==> config.mk <==
export PLATFORM = ihp-sg13g2
export DESIGN_NAME = phase_unwrapper
export DESIGN_NICKNAME = d
export VERILOG_FILES = /design/src/rtl/phase_unwrapper_pkg.sv /design/src/rtl/phase_unwrapper_sat_add.sv /design/src/rtl/phase_unwrapper.sv
export SDC_FILE = /design/constraint.sdc
export NUM_CORES = 1
export LEC_CHECK = 0
export BUFFER_PORTS_ARGS = -buffer_cell sg13g2_buf_4
export CAP_MARGIN = 20
export CELL_PAD_IN_SITES_DETAIL_PLACEMENT = 2
export CELL_PAD_IN_SITES_GLOBAL_PLACEMENT = 2
export CORE_UTILIZATION = 42
export CTS_CLUSTER_SIZE = 6
export DETAILED_ROUTE_END_ITERATION = 10
export GPL_ROUTABILITY_DRIVEN = 0
export GPL_TIMING_DRIVEN = 0
export PLACE_DENSITY = 0.94
export SYNTH_ARGS = -nofsm -noshare
export SYNTH_HDL_FRONTEND = slang
export SYNTH_SLANG_ARGS = --single-unit
==> constraint.sdc <==
create_clock -name SYS_aclk -period 4.3 [get_ports SYS_aclk]
set_clock_uncertainty 0.15 [all_clocks]
set_input_delay 0.215 -clock SYS_aclk [delete_from_list [all_inputs] [get_ports SYS_aclk]]
set_output_delay 0.215 -clock SYS_aclk [all_outputs]
set_load 0.005 [all_outputs]
==> src/rtl/phase_unwrapper_pkg.sv <==
// Shared vibrometer constants: default stream widths and the signed limits of
// the default accumulator width.
package phase_unwrapper_pkg;

    localparam int unsigned PHASE_WIDTH_DEF      = 16;
    localparam int unsigned AXIS_TDATA_WIDTH_DEF = 32;

    localparam logic signed [AXIS_TDATA_WIDTH_DEF-1:0] AXIS_MAX_DEF =
        {1'b0, {(AXIS_TDATA_WIDTH_DEF-1){1'b1}}};
    localparam logic signed [AXIS_TDATA_WIDTH_DEF-1:0] AXIS_MIN_DEF =
        {1'b1, {(AXIS_TDATA_WIDTH_DEF-1){1'b0}}};

endpackage

==> src/rtl/phase_unwrapper_sat_add.sv <==
// Combinational signed adder that clamps to the W-bit signed range and flags
// when clamping occurred.
module phase_unwrapper_sat_add #(
    parameter int unsigned W = 32
) (
    input  logic [W-1:0] a_i,
    input  logic [W-1:0] b_i,
    output logic [W-1:0] sum_o,
    output logic         ovf_o
);

    localparam logic [W-1:0] SAT_MAX = {1'b0, {(W-1){1'b1}}};
    localparam logic [W-1:0] SAT_MIN = {1'b1, {(W-1){1'b0}}};

    logic [W:0] wide;

    // One guard bit: the top two bits disagree exactly when the true sum leaves the range.
    always_comb begin
        wide  = {a_i[W-1], a_i} + {b_i[W-1], b_i};
        sum_o = wide[W-1:0];
        ovf_o = 1'b0;
        if (wide[W] != wide[W-1]) begin
            ovf_o = 1'b1;
            sum_o = wide[W] ? SAT_MIN : SAT_MAX;
        end
    end

endmodule

==> src/rtl/phase_unwrapper.sv <==
// Turns a wrapped phase stream into a continuous signed displacement using a
// two-stage AXI-Stream pipeline with a saturating accumulator.
module phase_unwrapper
    import phase_unwrapper_pkg::*;
#(
    parameter int unsigned PHASE_WIDTH      = PHASE_WIDTH_DEF,
    parameter int unsigned AXIS_TDATA_WIDTH = AXIS_TDATA_WIDTH_DEF
) (
    input  logic                        SYS_aclk,
    input  logic                        SYS_reset,
    input  logic                        PU_clear,
    input  logic [PHASE_WIDTH-1:0]      S_AXIS_tdata,
    input  logic                        S_AXIS_tvalid,
    output logic                        S_AXIS_tready,
    output logic [AXIS_TDATA_WIDTH-1:0] M_AXIS_tdata,
    output logic                        M_AXIS_tvalid,
    input  logic                        M_AXIS_tready,
    output logic                        PU_overflow
);

    localparam int unsigned PW  = PHASE_WIDTH;
    localparam int unsigned AW  = AXIS_TDATA_WIDTH;
    localparam int unsigned EXT = AW - PW;

    // Stage 1 state
    logic          v1_q, v1_d;
    logic          first_q, first_d;
    logic          is_first_q, is_first_d;
    logic [PW-1:0] prev_q, prev_d;
    logic [PW-1:0] delta_q, delta_d;
    logic [PW-1:0] phase_q, phase_d;

    // Stage 2 state
    logic [AW-1:0] acc_q, acc_d;
    logic          m_valid_q, m_valid_d;
    logic          ovf_q, ovf_d;

    logic          adv;
    logic          hs;
    logic [AW-1:0] delta_ext;
    logic [AW-1:0] phase_ext;
    logic [AW-1:0] sum;
    logic          sum_ovf;

    assign adv           = ~m_valid_q | M_AXIS_tready;
    assign S_AXIS_tready = adv & ~PU_clear & ~SYS_reset;
    assign hs            = S_AXIS_tvalid & S_AXIS_tready;

    assign delta_ext = {{EXT{delta_q[PW-1]}}, delta_q};
    assign phase_ext = {{EXT{phase_q[PW-1]}}, phase_q};

    phase_unwrapper_sat_add #(
        .W (AW)
    ) u_sat_add (
        .a_i   (acc_q),
        .b_i   (delta_ext),
        .sum_o (sum),
        .ovf_o (sum_ovf)
    );

    // Stage 1: modular difference against the previously accepted sample.
    always_comb begin
        v1_d       = v1_q;
        first_d    = first_q;
        is_first_d = is_first_q;
        prev_d     = prev_q;
        delta_d    = delta_q;
        phase_d    = phase_q;
        if (PU_clear) begin
            v1_d    = 1'b0;
            first_d = 1'b1;
            prev_d  = '0;
        end else if (adv) begin
            if (hs) begin
                v1_d       = 1'b1;
                delta_d    = S_AXIS_tdata - prev_q;
                phase_d    = S_AXIS_tdata;
                prev_d     = S_AXIS_tdata;
                is_first_d = first_q;
                first_d    = 1'b0;
            end else begin
                v1_d = 1'b0;
            end
        end
    end

    // Stage 2: seed with the raw first phase, then accumulate with saturation.
    always_comb begin
        acc_d     = acc_q;
        m_valid_d = m_valid_q;
        ovf_d     = ovf_q;
        if (PU_clear) begin
            acc_d     = '0;
            m_valid_d = 1'b0;
            ovf_d     = 1'b0;
        end else if (adv) begin
            if (v1_q) begin
                m_valid_d = 1'b1;
                if (is_first_q) begin
                    acc_d = phase_ext;
                end else begin
                    acc_d = sum;
                    ovf_d = ovf_q | sum_ovf;
                end
            end else begin
                m_valid_d = 1'b0;
            end
        end
    end

    always_ff @(posedge SYS_aclk) begin
        if (SYS_reset) begin
            v1_q       <= 1'b0;
            first_q    <= 1'b1;
            is_first_q <= 1'b0;
            prev_q     <= '0;
            delta_q    <= '0;
            phase_q    <= '0;
            acc_q      <= '0;
            m_valid_q  <= 1'b0;
            ovf_q      <= 1'b0;
        end else begin
            v1_q       <= v1_d;
            first_q    <= first_d;
            is_first_q <= is_first_d;
            prev_q     <= prev_d;
            delta_q    <= delta_d;
            phase_q    <= phase_d;
            acc_q      <= acc_d;
            m_valid_q  <= m_valid_d;
            ovf_q      <= ovf_d;
        end
    end

    assign M_AXIS_tdata  = acc_q;
    assign M_AXIS_tvalid = m_valid_q;
    assign PU_overflow   = ovf_q;

endmodule

==> metrics.txt, run 1 <==
die area=38700 sq um; H-tree lvl count=4; first-pass GRT wire length=54300 microns; Synth Warn #=1; CP Data Required Time=about 4.3 ns; XOR/XNOR share of the synthesized area=0.0794; footprint of the multi-input gates=about 6000 sq um; Least-Margin Pin Slew=0.461 ns; Finish-stage setup viols=0; Nets=1037; clock network fraction of total power=0.401; fmax=between 0.3 and 0.4 GHz; CP cell instances=dlygate4sd3_1, buf_4, nor2b_2, a21oi_2, a221oi_1, buf_2, a21o_2, a21oi_2, o21ai_1, and3_1, nor2_1, a221oi_1, nor4_1, nor4_2; max-fanout violation count=1; clk root buf=buf_8; slowest library cell on the worst path=a221oi_1; Final Hold Viols=0; Vias/cell=roughly 6.4; post-route ant nets=0; Leakage=803 nW; Max-slew headroom=0.816; sequential power share=0.518; pwr/cell area=between 150 and 200 nW/um^2; Remaining DRCs=0; largest family of logic cells by synthesized area=simple AND/OR/NAND/NOR gates; compound-gate portion of the synthesized area=0.176; Num CTS Buffers=17; Initial Util=0.428; maximum vdd drop=0.00777 V; multiplexer share of the synthesized area=0.00993; Detail Placement HPWL=between 20000 and 25000 microns; simple-gate area share of the yosys netlist=0.292; vias=6610; Hold Crit Class=in -> reg; antenna violations before repair=0; fin crit share=0.627; RSZ-0062 raised after global routing=false; cells after synthesis=a little over 800; failing checks=fanout limit; CP Class=in -> reg; r2r setup slk=1.67 ns; area delta synth->final=24.3%; die height=197 microns; Comb pwr share=0.081; Min Clock Period, post-route=2.70 ns; Worst-path clk slew=0.03 ns; status=finished, violations left; IO Port Bufs=50; 1st-pass router iterations=4; max-slew violation count=0; synthesized cell area=11000 sq um; mean cell area of the mapped netlist=13.6 sq um; row count=42; Clk Latency, worst-skew pair=0.30 ns; I/O pins=56; CTS tree=done; n_taps=0; Worst setup EP type=flip-flop; Worst EP arrival=2.71 ns; internal power=1.72 mW; CP peak stage delay=0.42 ns; vias in the first global route=approximately 7000; flops & latches, synth=between 80 and 90; Bufs on Longest Clock Path=2; sw frac=0.192; post-synth cell types=38; layout cell share with drive strength beyond 1=0.0946; CP Launch Type=input pin; Initial DRC Count=441; Filler Cell Count=1659; Avg WL per Cell=approximately 35 microns; FF+latch area=between 4000 and 5000 sq um; ant diodes=0; Seq/Total Area, Yosys=0.380; grt ovf=0; switching power total=0.409 mW; Total Power=around 2.1 mW; final WL=36000 microns; Worst Path Max Fanout=5; setup TNS=0 ns; Num Clock Sinks=85; Tot GR Track Use=0.126; core area=25600 sq um; largest net degree at the start of global routing=17; maxcap violations=0; die width=197 microns
-- state kept, by name, indices dropped and copies added (netlist names) --
register	count
phase_q	16
PU_overflow	1
M_AXIS_tdata	32
first_q	1
prev_q	16
M_AXIS_tvalid	1
v1_q	1
is_first_q	1
delta_q	16
-- power by group through the flow --
stage / registers, mW / logic (mW) / clock network [mW]
floorplan: 1.11 / 0.0942 / 0
global placement: 1.11 / 0.136 / 0
detailed placement: 1.11 / 0.150 / 0
CTS: 1.10 / 0.164 / 0.858
global route: 1.10 / 0.187 / 0.897
finish: 1.10 / 0.172 / 0.854
-- worst paths after layout --
check | depth (start not counted) | to | start
max reg2reg | 13 | M_AXIS_tdata[5] | M_AXIS_tdata[1]
min reg2reg | 2 | phase_q[7] | phase_q[7]
max | 14 | delta_q[15] | S_AXIS_tdata[0]
min | 3 | prev_q[2] | S_AXIS_tdata[2]
-- critical path: cells and delay by family --
kind                   cells  cell delay [ns]
AO/OA/AOI/OAI              6             1.18
buffers and inverters      3             0.62
AND/OR/NAND/NOR            5             0.68
-- kinds of logic (layout without fill, tap and decap cells) --
logic type | after synthesis | in the layout
AND/OR/NAND/NOR | 365 | 365
flip-flops | 85 | 85
XOR/XNOR | 60 | 60
other | 1 | 85
multiplexers | 6 | 6
buffers and inverters | 91 | 223
AO/OA/AOI/OAI | 201 | 201
-- stage by stage --
step                       util  cell area (sq um)  instances  hold slack (ns)  setup slack (ns)
after floorplan               -              11600        893            0.119              2.38
after global placement    0.481              12300        943            0.139              2.05
after detailed placement  0.492              12600        983            0.140              1.81
after CTS                 0.532              13600       1025           0.0192              1.70
after global routing      0.532              13600       1025           0.0503              1.43
final                     0.532              13600       1025           0.0457              1.60
-- layer usage --
| metal | global-route usage | wire, microns | vias to the layer above |
|---|---|---|---|
| Metal4 | 0.00630 | 1460 | 4 |
| Metal1 | - | - | 3162 |
| Metal2 | 0.329 | 19400 | 3211 |
| Metal3 | 0.187 | 15100 | 233 |
| Metal5 | 0 | 12 | - |
-- layout by cell type, fill, tap and decap left out, types with 7 or more instances in the layout --
master and n:
a21oi_1 110, a221oi_1 10, and2_1 13, and3_1 7, buf_1 86, buf_16 16
buf_2 12, buf_4 53, dfrbpq_1 85, dlygate4sd3_1 14, inv_1 39, nand2_1 105
nand2b_1 30, nand3_1 20, nand3b_1 14, nand4_1 12, nor2_1 73, nor2b_1 21
nor3_1 41, nor4_1 9, o21ai_1 66, tiehi 85, xnor2_1 45, xor2_1 15
-- synth_stat cells --
master,instances,area (sq um)
or3_1,1,12.7
mux2_1,6,109
a21oi_1,110,998
o21ai_1,66,599
nand2b_1,30,272
nand2_1,105,762
nor4_2,3,65.3
nor3_1,41,372
nand3b_1,14,178
dfrbpq_1,85,4160
buf_2,12,109
nor4_1,9,98.0
a22oi_1,6,65.1
nand2_2,1,10.9
buf_4,3,43.5
or4_1,4,58.1
buf_8,2,47.2
a21o_2,1,14.5
inv_1,28,152
nor2_1,73,530
nor2_2,1,10.9
a21oi_2,4,58.1
xnor2_1,45,653
nand4_1,12,131
or2_1,4,36.3
nand3_1,20,181
nor2b_1,21,191
and3_2,1,12.7
a21o_1,4,50.8
a221oi_1,10,145
and4_1,3,43.5
buf_1,46,334
and2_1,13,118
nor3_2,1,16.3
xor2_1,15,218
tiehi,1,7.26
and3_1,7,88.9
nor2b_2,1,12.7
-- layout make-up --
| type | count | area share |
|---|---|---|
| Sequential cell | 85 | 0.305 |
| Timing Repair Buffer | 104 | 0.0913 |
| Clock buffer | 17 | 0.0550 |
| Multi-Input combinational cell | 632 | 0.448 |
| Inverter | 28 | 0.0112 |
| Buffer | 63 | 0.0391 |
| Clock inverter | 11 | 0.00439 |
| Tie cell | 85 | 0.0453 |
-- repair_timing --
action,CTS,global route
resized for setup,0,0
hold buffers,14,0
setup buffers,0,0
endpoints found under the hold margin,27,0
Note: power is estimated with default switching activity, not from simulation.
==> run 2, diff against run 1 <==
--- a/config.mk
+++ b/config.mk
@@ -9,12 +9,12 @@
 export CAP_MARGIN = 20
 export CELL_PAD_IN_SITES_DETAIL_PLACEMENT = 2
 export CELL_PAD_IN_SITES_GLOBAL_PLACEMENT = 2
-export CORE_UTILIZATION = 42
+export CORE_UTILIZATION = 39
 export CTS_CLUSTER_SIZE = 6
 export DETAILED_ROUTE_END_ITERATION = 10
 export GPL_ROUTABILITY_DRIVEN = 0
 export GPL_TIMING_DRIVEN = 0
-export PLACE_DENSITY = 0.94
+export PLACE_DENSITY = 0.89
 export SYNTH_ARGS = -nofsm -noshare
 export SYNTH_HDL_FRONTEND = slang
 export SYNTH_SLANG_ARGS = --single-unit
==> constraint.sdc (replaced) <==
create_clock -name SYS_aclk -period 2.7 [get_ports SYS_aclk]
set_clock_uncertainty 0.15 [all_clocks]
set_input_delay 0.135 -clock SYS_aclk [delete_from_list [all_inputs] [get_ports SYS_aclk]]
set_output_delay 0.135 -clock SYS_aclk [all_outputs]
set_load 0.005 [all_outputs]
==> metrics.txt, run 2 (synthesis results as in run 1) <==
post-route ant nets=0; Min Clock Period, post-route=2.52 ns; die height=203 microns; Detail Placement HPWL=24800 microns; Filler Cell Count=1822; kind of cell adding the most delay to the critical path=compound AO/OA/AOI/OAI gates; I/O pins=56; Vias/cell=between 6 and 7; commonest non-fill, non-tap cell in the layout=a21oi_1; Crit path depth=13; r2r setup slk=0.18 ns; row count=43; dpl cell area=12600 sq um; H-tree lvl count=4; n_taps=0; CP peak stage delay=approximately 0.24 ns; Num CTS Buffers=17; antenna violations before repair=0; area delta synth->final=25.4%; slowest library cell on the worst path=dfrbpq_1; CTS tree=done; hold_sp=M_AXIS_tready; Post-Place Cells=983; hold slack=0.0177 ns; maximum vdd drop=~0.0095 V; CP Launch Type=flip-flop; final cell area excluding filler cells=13800 sq um; Initial Util=0.404; vias=6278; pwr/cell area=246 nW/um^2; Tot GR Track Use=0.107; Worst Path Max Fanout=8; max FFs per register=32; max-fanout violation count=1; Remaining DRCs=0; Finish-stage setup viols=0; Num Clock Sinks=85; Worst EP arrival=2.54 ns; CP cell instances=a22oi_1, nor3_2, o21ai_1, nand3_1, nand4_1, nand3_1, a21oi_1, buf_4, buf_1, nand3b_1, a21oi_1, a21oi_1, a21oi_1; largest net degree at the start of global routing=17; core area=27200 sq um; Least-Margin Pin Slew=0.442 ns; r2r worst-path depth=13; most used cell, CP=a21oi_1; Hold Path Stages=3; Worst setup EP type=flip-flop; FF-to-FF Start=M_AXIS_tdata[1]; status=finished, violations left; Buf/Inv on CP=2; CP Data Required Time=2.72 ns; Final Hold Viols=0; failing checks=fanout limit; Hold Crit Class=in -> reg; max-slew violation count=0; die width=203 microns; Final Non-Filler Cells=1032; layout cell share with drive strength beyond 1=0.0979; r2r endpoint=M_AXIS_tdata[21]; maxcap violations=0; most frequent cells in the layout=a21oi_1, nand2_1, buf_1; Hold EP=M_AXIS_tvalid; DR WL Metal4=694 microns; DRT Metal2 WL=17500 microns; fin crit share=0.933; Clk Latency, worst-skew pair=0.31 ns; Metal3 WL=14400 microns; die area=41100 sq um; fmax=roughly 0.40 GHz; 1st-pass router iterations=4; fin util=0.507; IO Port Bufs=50; final WL=32500 microns; vias in the first global route=6769; clk root buf=buf_8; Max-slew headroom=0.824; Nets=around 1000; CP Class=reg -> reg; Bufs on Longest Clock Path=2; Initial DRC Count=368; Leakage=882 nW; grt ovf=0; Worst-path clk slew=0.03 ns; first-pass GRT wire length=49800 microns; setup TNS=0 ns; ant diodes=0; Avg WL per Cell=31.5 microns
==> run 2: area by class of cell <==
class	count	area, sq um	area share
plain buffers	63	533	0.0388
repair buffers	111	1350	0.0981
inverters	28	152	0.0111
clock inverters	11	59.9	0.00435
multi-input cells	632	6130	0.446
tie cells	85	617	0.0448
flip-flops and latches	85	4160	0.303
clock buffers	17	749	0.0545
==> run 2: worst max path at each step <==
stage,from,endpoint,slack (ns)
finish,M_AXIS_tdata[1],M_AXIS_tdata[21],0.18
global route,M_AXIS_tdata[1],M_AXIS_tdata[21],-0.01
CTS,M_AXIS_tdata[1],M_AXIS_tdata[4],0.13
detailed placement,M_AXIS_tdata[1],M_AXIS_tdata[4],0.19
global placement,M_AXIS_tdata[1],M_AXIS_tdata[20],0.43
floorplan,M_AXIS_tdata[10],M_AXIS_tdata[29],0.78
==> run 2: worst register-to-register path, stage by stage (launching register included) <==
cell      delay (ns)
dfrbpq_1        0.24
a22oi_1         0.21
nor3_2          0.08
o21ai_1         0.19
nand3_1         0.24
nand4_1         0.13
nand3_1         0.19
a21oi_1         0.12
buf_4           0.13
buf_1           0.19
nand3b_1        0.18
a21oi_1         0.15
a21oi_1         0.10
a21oi_1         0.09
==> run 2: stage by stage <==
step	power (mW)	setup WS (ns)
6_report	3.38	0.180
5_1_grt	3.48	-0.00979
4_1_cts	3.39	0.133
3_5_place_dp	2.01	0.185
3_3_place_gp	1.99	0.427
2_1_floorplan	1.91	0.775
==> run 2: what timing repair did <==
action / CTS / global route
hold buffers: 19 / 0
hold endpoints to repair: 36 / 0
resized for setup: 0 / 3
setup endpoints to repair: 0 / 21
setup buffers: 0 / 2
==> run 2: routing by layer <==
layer,vias up,GRT usage,share of wire
Metal5,-,0,0.000061
Metal2,2993,0.272,0.54
Metal1,3181,-,-
Metal4,2,0.00108,0.021
Metal3,102,0.166,0.44
==> run 2: power breakdown <==
part	switching, mW	internal (mW)	total (mW)
sequential	0.0181	1.74	1.76
combinational	0.161	0.105	0.266
clock	0.458	0.900	1.36
==> run 3, diff against run 2 <==
--- a/config.mk
+++ b/config.mk
@@ -9,11 +9,12 @@
 export CAP_MARGIN = 20
 export CELL_PAD_IN_SITES_DETAIL_PLACEMENT = 2
 export CELL_PAD_IN_SITES_GLOBAL_PLACEMENT = 2
+export CORE_ASPECT_RATIO = 1.75
 export CORE_UTILIZATION = 39
 export CTS_CLUSTER_SIZE = 6
 export DETAILED_ROUTE_END_ITERATION = 10
 export GPL_ROUTABILITY_DRIVEN = 0
-export GPL_TIMING_DRIVEN = 0
+export GPL_TIMING_DRIVEN = 1
 export PLACE_DENSITY = 0.89
 export SYNTH_ARGS = -nofsm -noshare
 export SYNTH_HDL_FRONTEND = slang
==> metrics.txt, run 3 (synthesis results as in run 1) <==
Filler Cell Count=around 1900; I/O pins=56; CP Launch Type=flip-flop; die area=41500 sq um; Remaining DRCs=0; PostCTS Resize Cnt=0; fin crit share=0.914; Num Clock Sinks=85; post-route ant nets=0; core area=around 28000 sq um; Detail Placement HPWL=22400 microns; Final Non-Filler Cells=991; n_taps=0; H-tree lvl count=4; row count=58; die width=162 microns; max-slew violation count=0; max FFs per register=32; Least-Margin Pin Slew=0.380 ns; Tot GR Track Use=0.0989; Post-Place Cells=945; FF+latch area=~4200 sq um; CP cell instances=a22oi_1, nor3_1, o21ai_1, nand4_1, nand4_1, nand3_1, buf_1, o21ai_1, a22oi_1, xnor2_1, o21ai_1, a21o_1; area delta synth->final=22.0%; ant diodes=0; largest net degree at the start of global routing=17; vias in the first global route=6367; CP Data Required Time=2.73 ns; Worst Path Max Fanout=7; footprint of the multi-input gates=6110 sq um; Final Hold Viols=0; Worst EP arrival=between 2 and 3 ns; Bufs on Longest Clock Path=2; most used cell, CP=o21ai_1; maximum vdd drop=0.00483 V; layout cell share with drive strength beyond 1=0.0878; RSZ-0062 raised after global routing=false; die height=257 microns; first-pass GRT wire length=roughly 46000 microns; final WL=29900 microns; clk root buf=buf_8; Worst setup EP type=flip-flop; 1st-pass router iterations=4; Initial Util=0.396; CP peak stage delay=0.28 ns; Worst-path clk slew=0.03 ns; slowest library cell on the worst path=nand3_1; setup TNS=0 ns; commonest non-fill, non-tap cell in the layout=a21oi_1; Post-CTS Setup Inserts=0; Vias/cell=6.21; Finish-stage setup viols=0; Initial DRC Count=398; CP Class=reg -> reg; max-fanout violation count=1; IO Port Bufs=55; Hold Crit Class=in -> reg; Total Power=3.37 mW; Num CTS Buffers=17; maxcap violations=0; grt ovf=0; antenna violations before repair=0; Avg WL per Cell=approximately 30 microns; final cell area excluding filler cells=13400 sq um; status=finished, violations left; fmax=0.405 GHz; most frequent cells in the layout=a21oi_1, nand2_1, dfrbpq_1, tiehi, nor2_1; dpl cell area=around 12000 sq um; failing checks=fanout limit; Nets=1003; pwr/cell area=approximately 250 nW/um^2; Leakage=931 nW; Min Clock Period, post-route=2.47 ns; Max-slew headroom=0.848; vias=approximately 6200; Clk Latency, worst-skew pair=0.30 ns; CTS tree=done
==> run 3: cell count changes in the layout (fill, tap and decap cells not counted), sizes merged <==
cell	before	now
buf	172	132
dlygate4sd3	19	18
==> run 3: layer usage <==
layer | up-vias | share of wire | wire [microns] | global-route usage
Metal4 | 0 | 0.040 | 1210 | 0
Metal5 | - | 0 | 0 | 0
Metal3 | 174 | 0.34 | 10200 | 0.119
Metal1 | 3107 | - | - | -
Metal2 | 2872 | 0.62 | 18500 | 0.298
==> run 3: final timing paths <==
path | slack (ns) | end | cells past startpoint | from
hold / removal | 0.02 | phase_q[3] | 3 | SYS_reset
hold reg to reg | 0.14 | PU_overflow | 2 | PU_overflow
setup / recovery | 0.23 | M_AXIS_tdata[30] | 12 | M_AXIS_tdata[1]
setup reg to reg | 0.23 | M_AXIS_tdata[30] | 12 | M_AXIS_tdata[1]
==> run 3: what timing repair did <==
| item | 4_1_cts | 5_1_grt |
|---|---|---|
| setup endpoints to repair | 0 | 0 |
| hold buffers | 18 | 0 |
| hold endpoints to repair | 37 | 0 |
==> run 3: where the power goes <==
group	switching, mW	internal [mW]	total (mW)
Clock	0.461	0.899	1.36
Combinational	0.144	0.100	0.244
Sequential	0.0217	1.74	1.76
Total	0.627	2.74	3.37
==> run 3: cell type report <==
type	count	area share
tie cells	85	0.0461
clock inverters	11	0.00447
inverters	28	0.0114
multi-input cells	632	0.457
repair buffers	133	0.114
flip-flops and latches	85	0.311
clock buffers	17	0.0560
==> run 3: worst max-delay path, delay by kind of cell (launching register included) <==
kind | cells | cell delay, ns
AOI/OAI and AO/OA | 6 | 0.97
xor gates and xnor gates | 1 | 0.13
buffers and inverters | 1 | 0.18
DFF | 1 | 0.21
and+or+nand+nor | 4 | 0.71
==> run 3: metrics by stage <==
step                setup slack (ns)  hold WS, ns  utilization
finish                         0.232       0.0219        0.484
global route                  0.0424       0.0214        0.484
CTS                            0.288      0.00794        0.484
detailed placement             0.316        0.134        0.444
global placement               0.370        0.125        0.444
floorplan                      0.775        0.102            -
